`src/rtl/patscan_pkg.sv`:
```
// patscan_pkg: detector one-hot states, controller states and the detector transition function.
package patscan_pkg;
  localparam logic [4:0] S_R    = 5'b00001;
  localparam logic [4:0] S_1    = 5'b00010;
  localparam logic [4:0] S_10   = 5'b00100;
  localparam logic [4:0] S_100  = 5'b01000;
  localparam logic [4:0] S_1001 = 5'b10000;
  localparam logic [4:0] PATTERN = 5'b10010;
  typedef enum logic [1:0] {IDLE, SCAN, DONE} ctrl_state_t;
  // Overlapping "10010": a completed match falls back to S_10 so its tail can start the next one.
  function automatic logic [4:0] det_next(input logic [4:0] s, input logic b);
    return (s == S_100) ? (b ? S_1001 : S_R) :
           b            ? S_1 :
           (s == S_1)   ? S_10 :
           (s == S_10)  ? S_100 :
           (s == S_1001) ? S_10 : S_R;
  endfunction
endpackage

```
`src/rtl/patscan_core.sv`:
```
// patscan_core: serial overlapping "10010" Mealy detector with a loadable one-hot state.
module patscan_core
  import patscan_pkg::*;
(
  input  logic       clk,
  input  logic       rst,
  input  logic       load,
  input  logic [4:0] load_state,
  input  logic       valid,
  input  logic       in,
  output logic       match,
  output logic [4:0] state
);
  logic [4:0] r_state;
  always_ff @(posedge clk) begin
    if (rst) r_state <= S_R;
    else if (load) r_state <= load_state;
    else if (valid) r_state <= det_next(r_state, in);
  end
  assign state = r_state;
  assign match = (r_state == S_1001) && !in;
endmodule

```
`src/rtl/pattern_scan_ctrl.sv`:
```
// pattern_scan_ctrl: round-robin sharing of one serial "10010" detector among NREQ word producers.
// PATSCAN_CONTEXT_EN keeps per-requester detector context so matches can span consecutive words.
module pattern_scan_ctrl
  import patscan_pkg::*;
#(
  parameter int NREQ   = 4,
  parameter int WORD_W = 8,
  parameter int ID_W   = $clog2(NREQ),
  parameter int CNT_W  = $clog2(WORD_W + 1)
) (
  input  logic                   clk,
  input  logic                   rst,
  input  logic [NREQ-1:0]        req,
  input  logic [NREQ*WORD_W-1:0] req_data,
  output logic [NREQ-1:0]        gnt,
  output logic                   busy,
  output logic                   done,
  output logic [ID_W-1:0]        done_id,
  output logic [CNT_W-1:0]       match_cnt,
  output logic [WORD_W-1:0]      match_mask
);
  localparam int POS_W = $clog2(WORD_W);
  ctrl_state_t       r_state, w_nstate;
  logic [ID_W-1:0]   r_rr_ptr, r_id, r_done_id, w_gid;
  logic              w_found, w_start, w_match;
  logic [WORD_W-1:0] r_sh, r_mask, r_match_mask, w_mask_nxt;
  logic [CNT_W-1:0]  r_cnt, r_match_cnt, w_cnt_nxt;
  logic [POS_W-1:0]  r_pos;
  logic [4:0]        w_load_state, w_det_state;

  always_ff @(posedge clk) begin
    if (rst) r_state <= IDLE;
    else r_state <= w_nstate;
  end

  always_comb begin
    w_found = 1'b0;
    w_gid   = '0;
    for (int k = 0; k < NREQ; k++)
      if (!w_found && req[(int'(r_rr_ptr) + k) % NREQ]) begin
        w_found = 1'b1;
        w_gid   = ID_W'((int'(r_rr_ptr) + k) % NREQ);
      end
    w_start  = (r_state == IDLE) && w_found && !rst;
    w_nstate = (r_state == IDLE) ? (w_start ? SCAN : IDLE) :
               (r_state == SCAN) ? ((r_pos == '0) ? DONE : SCAN) : IDLE;
  end

  assign w_cnt_nxt  = r_cnt + CNT_W'(w_match);
  assign w_mask_nxt = r_mask | (w_match ? (WORD_W'(1) << r_pos) : '0);

  always_ff @(posedge clk) begin
    if (rst) begin
      r_rr_ptr     <= '0;
      r_id         <= '0;
      r_sh         <= '0;
      r_pos        <= '0;
      r_cnt        <= '0;
      r_mask       <= '0;
      r_done_id    <= '0;
      r_match_cnt  <= '0;
      r_match_mask <= '0;
    end else if (w_start) begin
      r_rr_ptr <= (w_gid == ID_W'(NREQ - 1)) ? '0 : w_gid + 1'b1;
      r_id     <= w_gid;
      r_sh     <= req_data[int'(w_gid)*WORD_W +: WORD_W];
      r_pos    <= POS_W'(WORD_W - 1);
      r_cnt    <= '0;
      r_mask   <= '0;
    end else if (r_state == SCAN) begin
      r_sh   <= r_sh << 1;
      r_pos  <= r_pos - 1'b1;
      r_cnt  <= w_cnt_nxt;
      r_mask <= w_mask_nxt;
      // Results are published one cycle early so they are valid alongside done.
      if (r_pos == '0) begin
        r_done_id    <= r_id;
        r_match_cnt  <= w_cnt_nxt;
        r_match_mask <= w_mask_nxt;
      end
    end
  end

  patscan_core u_core (
    .clk        (clk),
    .rst        (rst),
    .load       (w_start),
    .load_state (w_load_state),
    .valid      (r_state == SCAN),
    .in         (r_sh[WORD_W-1]),
    .match      (w_match),
    .state      (w_det_state)
  );

`ifdef PATSCAN_CONTEXT_EN
  logic [4:0] r_ctx [NREQ];
  always_ff @(posedge clk) begin
    if (rst) for (int i = 0; i < NREQ; i++) r_ctx[i] <= S_R;
    else if (r_state == DONE) r_ctx[r_id] <= w_det_state;
  end
  assign w_load_state = r_ctx[w_gid];
`else
  logic w_unused_state;
  assign w_unused_state = ^w_det_state;
  assign w_load_state   = S_R;
`endif

  assign gnt        = w_start ? (NREQ'(1) << w_gid) : '0;
  assign busy       = (r_state != IDLE) || w_start;
  assign done       = (r_state == DONE);
  assign done_id    = r_done_id;
  assign match_cnt  = r_match_cnt;
  assign match_mask = r_match_mask;
endmodule
```
`config.mk`:
```
export PLATFORM = ihp-sg13g2
export DESIGN_NAME = pattern_scan_ctrl
export DESIGN_NICKNAME = d
export VERILOG_FILES = /design/src/rtl/patscan_pkg.sv /design/src/rtl/patscan_core.sv /design/src/rtl/pattern_scan_ctrl.sv
export SDC_FILE = /design/constraint.sdc
export NUM_CORES = 1
export LEC_CHECK = 0
export BUFFER_PORTS_ARGS = -buffer_cell sg13g2_buf_4
export CAP_MARGIN = 20
export CORE_ASPECT_RATIO = 2
export CORE_MARGIN = 17
export CORE_UTILIZATION = 35
export CTS_BUF_LIST = sg13g2_buf_2
export CTS_CLUSTER_SIZE = 8
export DETAILED_ROUTE_END_ITERATION = 12
export GPL_ROUTABILITY_DRIVEN = 0
export RECOVER_POWER = 100
export SLEW_MARGIN = 20
export SYNTH_ARGS = -nofsm -noshare
export SYNTH_HDL_FRONTEND = slang
export SYNTH_SLANG_ARGS = --single-unit
```
`constraint.sdc`:
```
create_clock -name clk -period 1 [get_ports clk]
set_input_delay 0.1 -clock clk [delete_from_list [all_inputs] [get_ports clk]]
set_output_delay 0.1 -clock clk [all_outputs]
set_load 0.02 [all_outputs]
```
==> impl_metrics.env, run 1 <==
export IMPL_yosysTopAreaCellShare_pct=47.7
export IMPL_fp_dieArea_sq_mm=0.0238
export IMPL_timing_hold_ws_ns=0.0571
export IMPL_numCtsBuffers=9
export IMPL_pwr_share_comb_pct=22.8
export IMPL_critPathCaptureType="flip-flop"
export IMPL_wl_metal2_mm=6.83
export IMPL_diodes=0
export IMPL_ys_warn_count=1
export IMPL_tightestPinTransition_ns=0.285
export IMPL_hold_path_class="primary input to flip-flop"
export IMPL_initial_utilization_pct=36.3
export IMPL_antenna_found_initial=0
export IMPL_portBuffers=57
export IMPL_rsz0062_at_grt="true"
export IMPL_ys_types=34
export IMPL_yosysTopAreaCell="dfrbpq_1"
export IMPL_slowest_stage="a221oi_1"
export IMPL_synth_cells=310
export IMPL_violations="setup timing"
export IMPL_setup_violations_final=48
export IMPL_ios=58
export IMPL_vdd_drop_max_mv=3.82
export IMPL_finalSetupTns_ns=-5.20
export IMPL_syn_area_sq_mm=0.00493
export IMPL_critPathLaunchType="flip-flop"
export IMPL_hold_depth=3
export IMPL_routedWlPerCell_um=22.8
export IMPL_fin_ws_ns=-0.260
export IMPL_clkTransAtPathRegs_ns=0.08
export IMPL_clk_path_buf_depth=2
export IMPL_cp_max_fo=4
export IMPL_p_total_uw=4540
export IMPL_dr_pass1_iters=4
export IMPL_hold_violations=0
export IMPL_place_detailed_hpwl_mm=9.12
export IMPL_slew_headroom_pct=88.6
export IMPL_leakagePower_uw=0.426
export IMPL_max_freq_mhz=794
export IMPL_path_common_cell="a221oi_1"
export IMPL_netlist_top_cells_area="dfrbpq_1, a21oi_1, o21ai_1"
export IMPL_crit_required_ns=1.16
export IMPL_period_share_pct=126
export IMPL_rows=43
export IMPL_status="finished, violations left"
export IMPL_post_route_drc_count=0
export IMPL_pwr_share_seq_pct=61.6
export IMPL_vias_per_cell=5.32
export IMPL_cp_arrival_ns=1.42
export IMPL_synth_avg_cell_area_sq_um=15.9
export IMPL_synthFlopType="dfrbpq_1"
export IMPL_overflow=0
export IMPL_rrSetupSlack_ns=-0.26
export IMPL_cp_slowest_stage_delay_ns=0.24
export IMPL_cts_root_buf="buf_2"
export IMPL_fin_crit_ns=1.26
export IMPL_coreArea_sq_mm=0.0136
export IMPL_post_route_cells_drive_above_1_share_pct=35.9
export IMPL_crit_path_cell_trace="nand2_2 -> a221oi_1 -> buf_4 -> buf_8 -> buf_2 -> o21ai_1 -> a221oi_1 -> or3_1"
export IMPL_antenna_left=0
export IMPL_die_x_um=118
export IMPL_drv_fanout=0
export IMPL_power_density_mw_per_mm2=599
export IMPL_nets=549
export IMPL_fin_skew_ns=0.00828
export IMPL_max_cap_viol_count=0
export IMPL_fp_dieH_um=202
export IMPL_stdcell_count=515
export IMPL_cts_sinks=48
export IMPL_reg2reg_depth=8
export IMPL_grt_pass1_vias=2785
export IMPL_wl_metal3_mm=4.01
export IMPL_cell_internal_pwr_uw=3580
export IMPL_taps=0
export IMPL_drt_iter0_drc=170
export IMPL_post_place_cells=478
export IMPL_grt_pass1_wl_mm=17.6
export IMPL_slew_viol_final=0
export IMPL_place_ws_ns=-0.200
export IMPL_synth_most_common_cell="dfrbpq_1"
export IMPL_vias=2741
export IMPL_synth_common_cells="dfrbpq_1, a21oi_1, nand2_1"
export IMPL_track_usage_pct=6.70
export IMPL_switching_share_pct=21.1
export IMPL_synth_seq_cells=48
export IMPL_p_sw_uw=959
export IMPL_p_clk_share_pct=15.6
export IMPL_clk_latency_ns=0.27
export IMPL_syn2layout_area_growth_pct=53.4
export IMPL_totalWireLength_mm=11.8
export IMPL_dr_wl_metal4_um=917
export IMPL_grt_start_max_net_pins=9
export IMPL_seq_area_frac_synth_pct=47.7
export IMPL_cts_tree="built"
export IMPL_path_class="flip-flop to flip-flop"
export IMPL_h_tree_depth=3
## kinds of logic after synthesis
family                 after synthesis  share of synthesized area [%]
AO/OA/AOI/OAI                       92                           18.4
XOR/XNOR                            11                           3.24
buffers and inverters               26                           5.22
flip-flops                          48                           47.7
multiplexers                         1                          0.368
other                                1                          0.147
AND/OR/NAND/NOR                    131                           25.0
## flip-flops by register name (all words and copies together), names as in the netlist
signal / cells
match_mask: 8
u_core.state: 5
r_cnt: 4
r_pos: 3
r_id: 2
r_sh: 8
match_cnt: 4
r_rr_ptr: 2
r_mask: 8
r_state: 2
done_id: 2
## through the flow
| step | utilization, % | cell area, sq um |
|---|---|---|
| after CTS | 52.9 | 7180 |
| after global routing | 55.8 | 7570 |
| final | 55.8 | 7570 |
| after detailed placement | 49.0 | 6650 |
| after global placement | 49.0 | 6650 |
| after floorplan | - | 5290 |
## area by class of cell
class                           count  area (sq um)
Inverter                            5          27.2
Clock buffer                       15           136
Multi-Input combinational cell    235          2610
Sequential cell                    48          2360
Timing Repair Buffer              164          2090
Tie cell                           48           348
Fill cell                         769          6010
## critical path: cells and delay by family, from the launching register on
kind | cells | cell delay, ns
buffers and inverters | 3 | 0.30
and+or+nand+nor | 2 | 0.19
AOI/OAI and AO/OA | 3 | 0.45
DFF | 1 | 0.21
## layer usage
layer / track usage, % / vias to the layer above / part of all wire (%)
Metal4: 1.64 / 2 / 7.8
Metal1: - / 1491 / -
Metal5: 0 / - / 0.051
Metal3: 8.35 / 83 / 34
Metal2: 18.1 / 1165 / 58
## timing repair
| action | in CTS | in global routing |
|---|---|---|
| setup endpoints to repair | 37 | 51 |
| setup buffers | 15 | 12 |
| hold buffers | 1 | 0 |
| hold endpoints to repair | 1 | 0 |
| pin swaps | 21 | 31 |
| resized for setup | 56 | 65 |
## path summary, 6_finish.rpt
path / start / to
worst min-delay path: rst / r_state[1]
worst max register to register: r_rr_ptr[1] / r_sh[6]
worst min register to register: r_mask[0] / r_mask[0]
worst max-delay path: r_rr_ptr[1] / r_sh[6]
## power by group through the flow
stage	logic (uW)	registers, uW	clock network (uW)
2_1_floorplan	446	2850	0
3_3_place_gp	801	2840	0
3_5_place_dp	814	2840	0
4_1_cts	920	2790	734
5_1_grt	1120	2790	804
6_report	1040	2790	707
## cells in the final DEF, fill, tap and decap left out, types with 3 or more instances in the layout
cell type   n
buf_4      45
nand2_2    17
xor2_1      6
nand3_1     5
o21ai_1    34
nand2_1    20
nor3_1      3
nor4_2      5
and2_2      3
dfrbpq_2    3
dfrbpq_1   45
nor2_2     11
buf_2      36
nand2b_2    3
buf_1      69
buf_8      25
xnor2_1     5
or3_1       9
tiehi      48
a21oi_1    17
nor2b_1     4
nand3b_1   16
nor2_1     18
nand2b_1    4
nand4_1     3
inv_1       5
buf_16      3
a221oi_1    9
nor2b_2     3
a21oi_2    28
Power figures use the tool's default switching activity.
==> inputs of run 2 (changes only) <==
MAX_ROUTING_LAYER = Metal4   (was default)
==> run 2 against run 1 <==
Effect of this change: the flow still finishes with violations (setup timing); clock skew rose by 0.0018 ns; largest cell class unchanged; combinational power about the same; core utilization shrank 0.15 points; final cell count fell by 0.19%; largest power group unchanged; setup slack improved by 0.017 ns; sequential power about the same; critical path type is now flip-flop to output port; count of clock-buffer cells in the layout is the same; via count increased by 1.5%; sequential share of layout area grew 0.082 points; worst hold slack improved by 0.0043 ns.
==> impl_metrics.env, run 2 (synthesis results as in run 1) <==
export IMPL_status="finished, violations left"
export IMPL_violations="setup timing"
export IMPL_fin_ws_ns=-0.243
export IMPL_diodes=0
export IMPL_cp_arrival_ns=1.14
export IMPL_dr_pass1_iters=4
export IMPL_slowest_stage="dfrbpq_2"
export IMPL_post_place_cells=478
export IMPL_r2r_end="r_sh[1]"
export IMPL_fin_crit_ns=1.24
export IMPL_max_cap_viol_count=0
export IMPL_crit_path_cell_trace="mux2_1 -> nand2_2 -> buf_2 -> nand4_1 -> buf_4 -> nor2_2 -> buf_8"
export IMPL_clk_path_buf_depth=2
export IMPL_cts_tree="built"
export IMPL_final_common_cell="buf_1"
export IMPL_cell_internal_pwr_uw=3570
export IMPL_power_density_mw_per_mm2=600
export IMPL_timing_hold_ws_ns=0.0613
export IMPL_min_delay_start="rst"
export IMPL_totalWireLength_mm=11.6
export IMPL_metal2_usage_pct=18.1
export IMPL_track_usage_pct=9.28
export IMPL_hold_end="r_state[1]"
export IMPL_ios=58
export IMPL_routedWlPerCell_um=22.6
export IMPL_taps=0
export IMPL_final_cell_mix="buf_1, tiehi, dfrbpq_1, buf_4, buf_2"
export IMPL_reg2reg_depth=7
export IMPL_rsz0062_at_grt="true"
export IMPL_fp_dieH_um=202
export IMPL_vias_per_cell=5.41
export IMPL_dpl_cell_area_sq_mm=0.00665
export IMPL_r2r_start="r_rr_ptr[1]"
export IMPL_hold_violations=0
export IMPL_drt_iter0_drc=182
export IMPL_slew_headroom_pct=89.1
export IMPL_max_freq_mhz=804
export IMPL_nets=548
export IMPL_hold_path_class="primary input to flip-flop"
export IMPL_antenna_left=0
export IMPL_critPathLaunchType="flip-flop"
export IMPL_grt_pass1_wl_mm=17.7
export IMPL_p_sw_uw=952
export IMPL_vdd_drop_max_mv=3.82
export IMPL_syn2layout_area_growth_pct=53.0
export IMPL_rrSetupSlack_ns=-0.24
export IMPL_leakagePower_uw=0.427
export IMPL_numCtsBuffers=9
export IMPL_design_area_sq_mm=0.00755
export IMPL_gr_usage_metal3_pct=8.35
export IMPL_crit_required_ns=0.90
export IMPL_hold_depth=3
export IMPL_stdcell_count=514
export IMPL_p_clk_share_pct=15.6
export IMPL_overflow=0
export IMPL_clk_latency_ns=0.27
export IMPL_post_route_cells_drive_above_1_share_pct=35.4
export IMPL_coreArea_sq_mm=0.0136
export IMPL_place_detailed_hpwl_mm=9.12
export IMPL_tightestPinTransition_ns=0.273
export IMPL_path_class="flip-flop to output port"
export IMPL_h_tree_depth=3
export IMPL_setup_violations_final=48
export IMPL_critPathCaptureType="output port"
export IMPL_initial_utilization_pct=36.3
export IMPL_die_x_um=118
export IMPL_vias=2783
export IMPL_grt_pass1_vias=2803
export IMPL_finalSetupTns_ns=-5.02
export IMPL_switching_share_pct=21.0
export IMPL_cp_max_fo=3
export IMPL_portBuffers=57
export IMPL_fp_dieArea_sq_mm=0.0238
export IMPL_slew_viol_final=0
export IMPL_cts_sinks=48
export IMPL_pwr_share_seq_pct=61.7
export IMPL_grt_start_max_net_pins=9
export IMPL_cp_slowest_stage_delay_ns=0.21
export IMPL_period_share_pct=124
export IMPL_gr_usage_metal4_pct=1.64
export IMPL_antenna_found_initial=0
export IMPL_clkTransAtPathRegs_ns=0.08
export IMPL_post_route_drc_count=0
export IMPL_final_util_pct=55.6
export IMPL_cts_root_buf="buf_2"
export IMPL_rows=43
export IMPL_fin_skew_ns=0.0100
export IMPL_pwr_share_comb_pct=22.7
export IMPL_top_usage_layer="Metal2"
export IMPL_drv_fanout=0
## run 2: cell count changes in the layout (fill, tap and decap cells not counted)
cell    delta
nor2_2     -1
buf_2      -1
nor2_1     +1
nor3_1     +1
nor3_2     -1
## run 2: worst max-delay path, delay by kind of cell (launching register included)
kind,cells,cell delay [ns]
buf+inv,3,0.28
flops,1,0.21
mux,1,0.17
simple gates,3,0.23
## run 2: worst max path at each step
stage                         start  endpoint  slack [ns]
global route            r_rr_ptr[1]    gnt[3]       -0.34
global placement             req[2]   r_sh[4]       -0.19
floorplan           u_core.state[3]  r_cnt[3]       -0.04
detailed placement           req[2]   r_sh[4]       -0.20
CTS                     r_rr_ptr[1]    gnt[2]       -0.26
finish                  r_rr_ptr[1]    gnt[3]       -0.24
## run 2: repair_timing
action / in CTS / in global routing
setup buffers: 15 / 11
setup endpoints to repair: 37 / 51
resized for setup: 56 / 64
pin swaps: 21 / 32
hold buffers: 1 / 0
hold endpoints to repair: 1 / 0
## run 2: per-stage QoR
step	total power, uW	worst slack [ns]
floorplan	3300	-0.0366
global placement	3640	-0.186
detailed placement	3660	-0.200
CTS	4440	-0.264
global route	4710	-0.341
finish	4530	-0.243
## run 2: layout make-up
class	instances	area, sq um
inverter	5	27.2
timing repair buffer	163	2080
tie	48	348
sequential	48	2360
multi-input combinational	235	2600
clock buffer	15	136
fill	770	6030
## run 2: layer usage
layer	share of wire, %	vias up	routed length [um]
Metal1	-	1489	-
Metal2	57	1188	6640
Metal3	34	106	4010
Metal4	8.4	0	978
Metal5	0	-	0
## run 2: power by group through the flow
stage	Sequential (uW)	Clock (uW)	Combinational, uW
3_5_place_dp	2840	0	814
3_3_place_gp	2840	0	801
4_1_cts	2790	734	920
6_report	2790	707	1030
2_1_floorplan	2850	0	446
5_1_grt	2790	802	1110
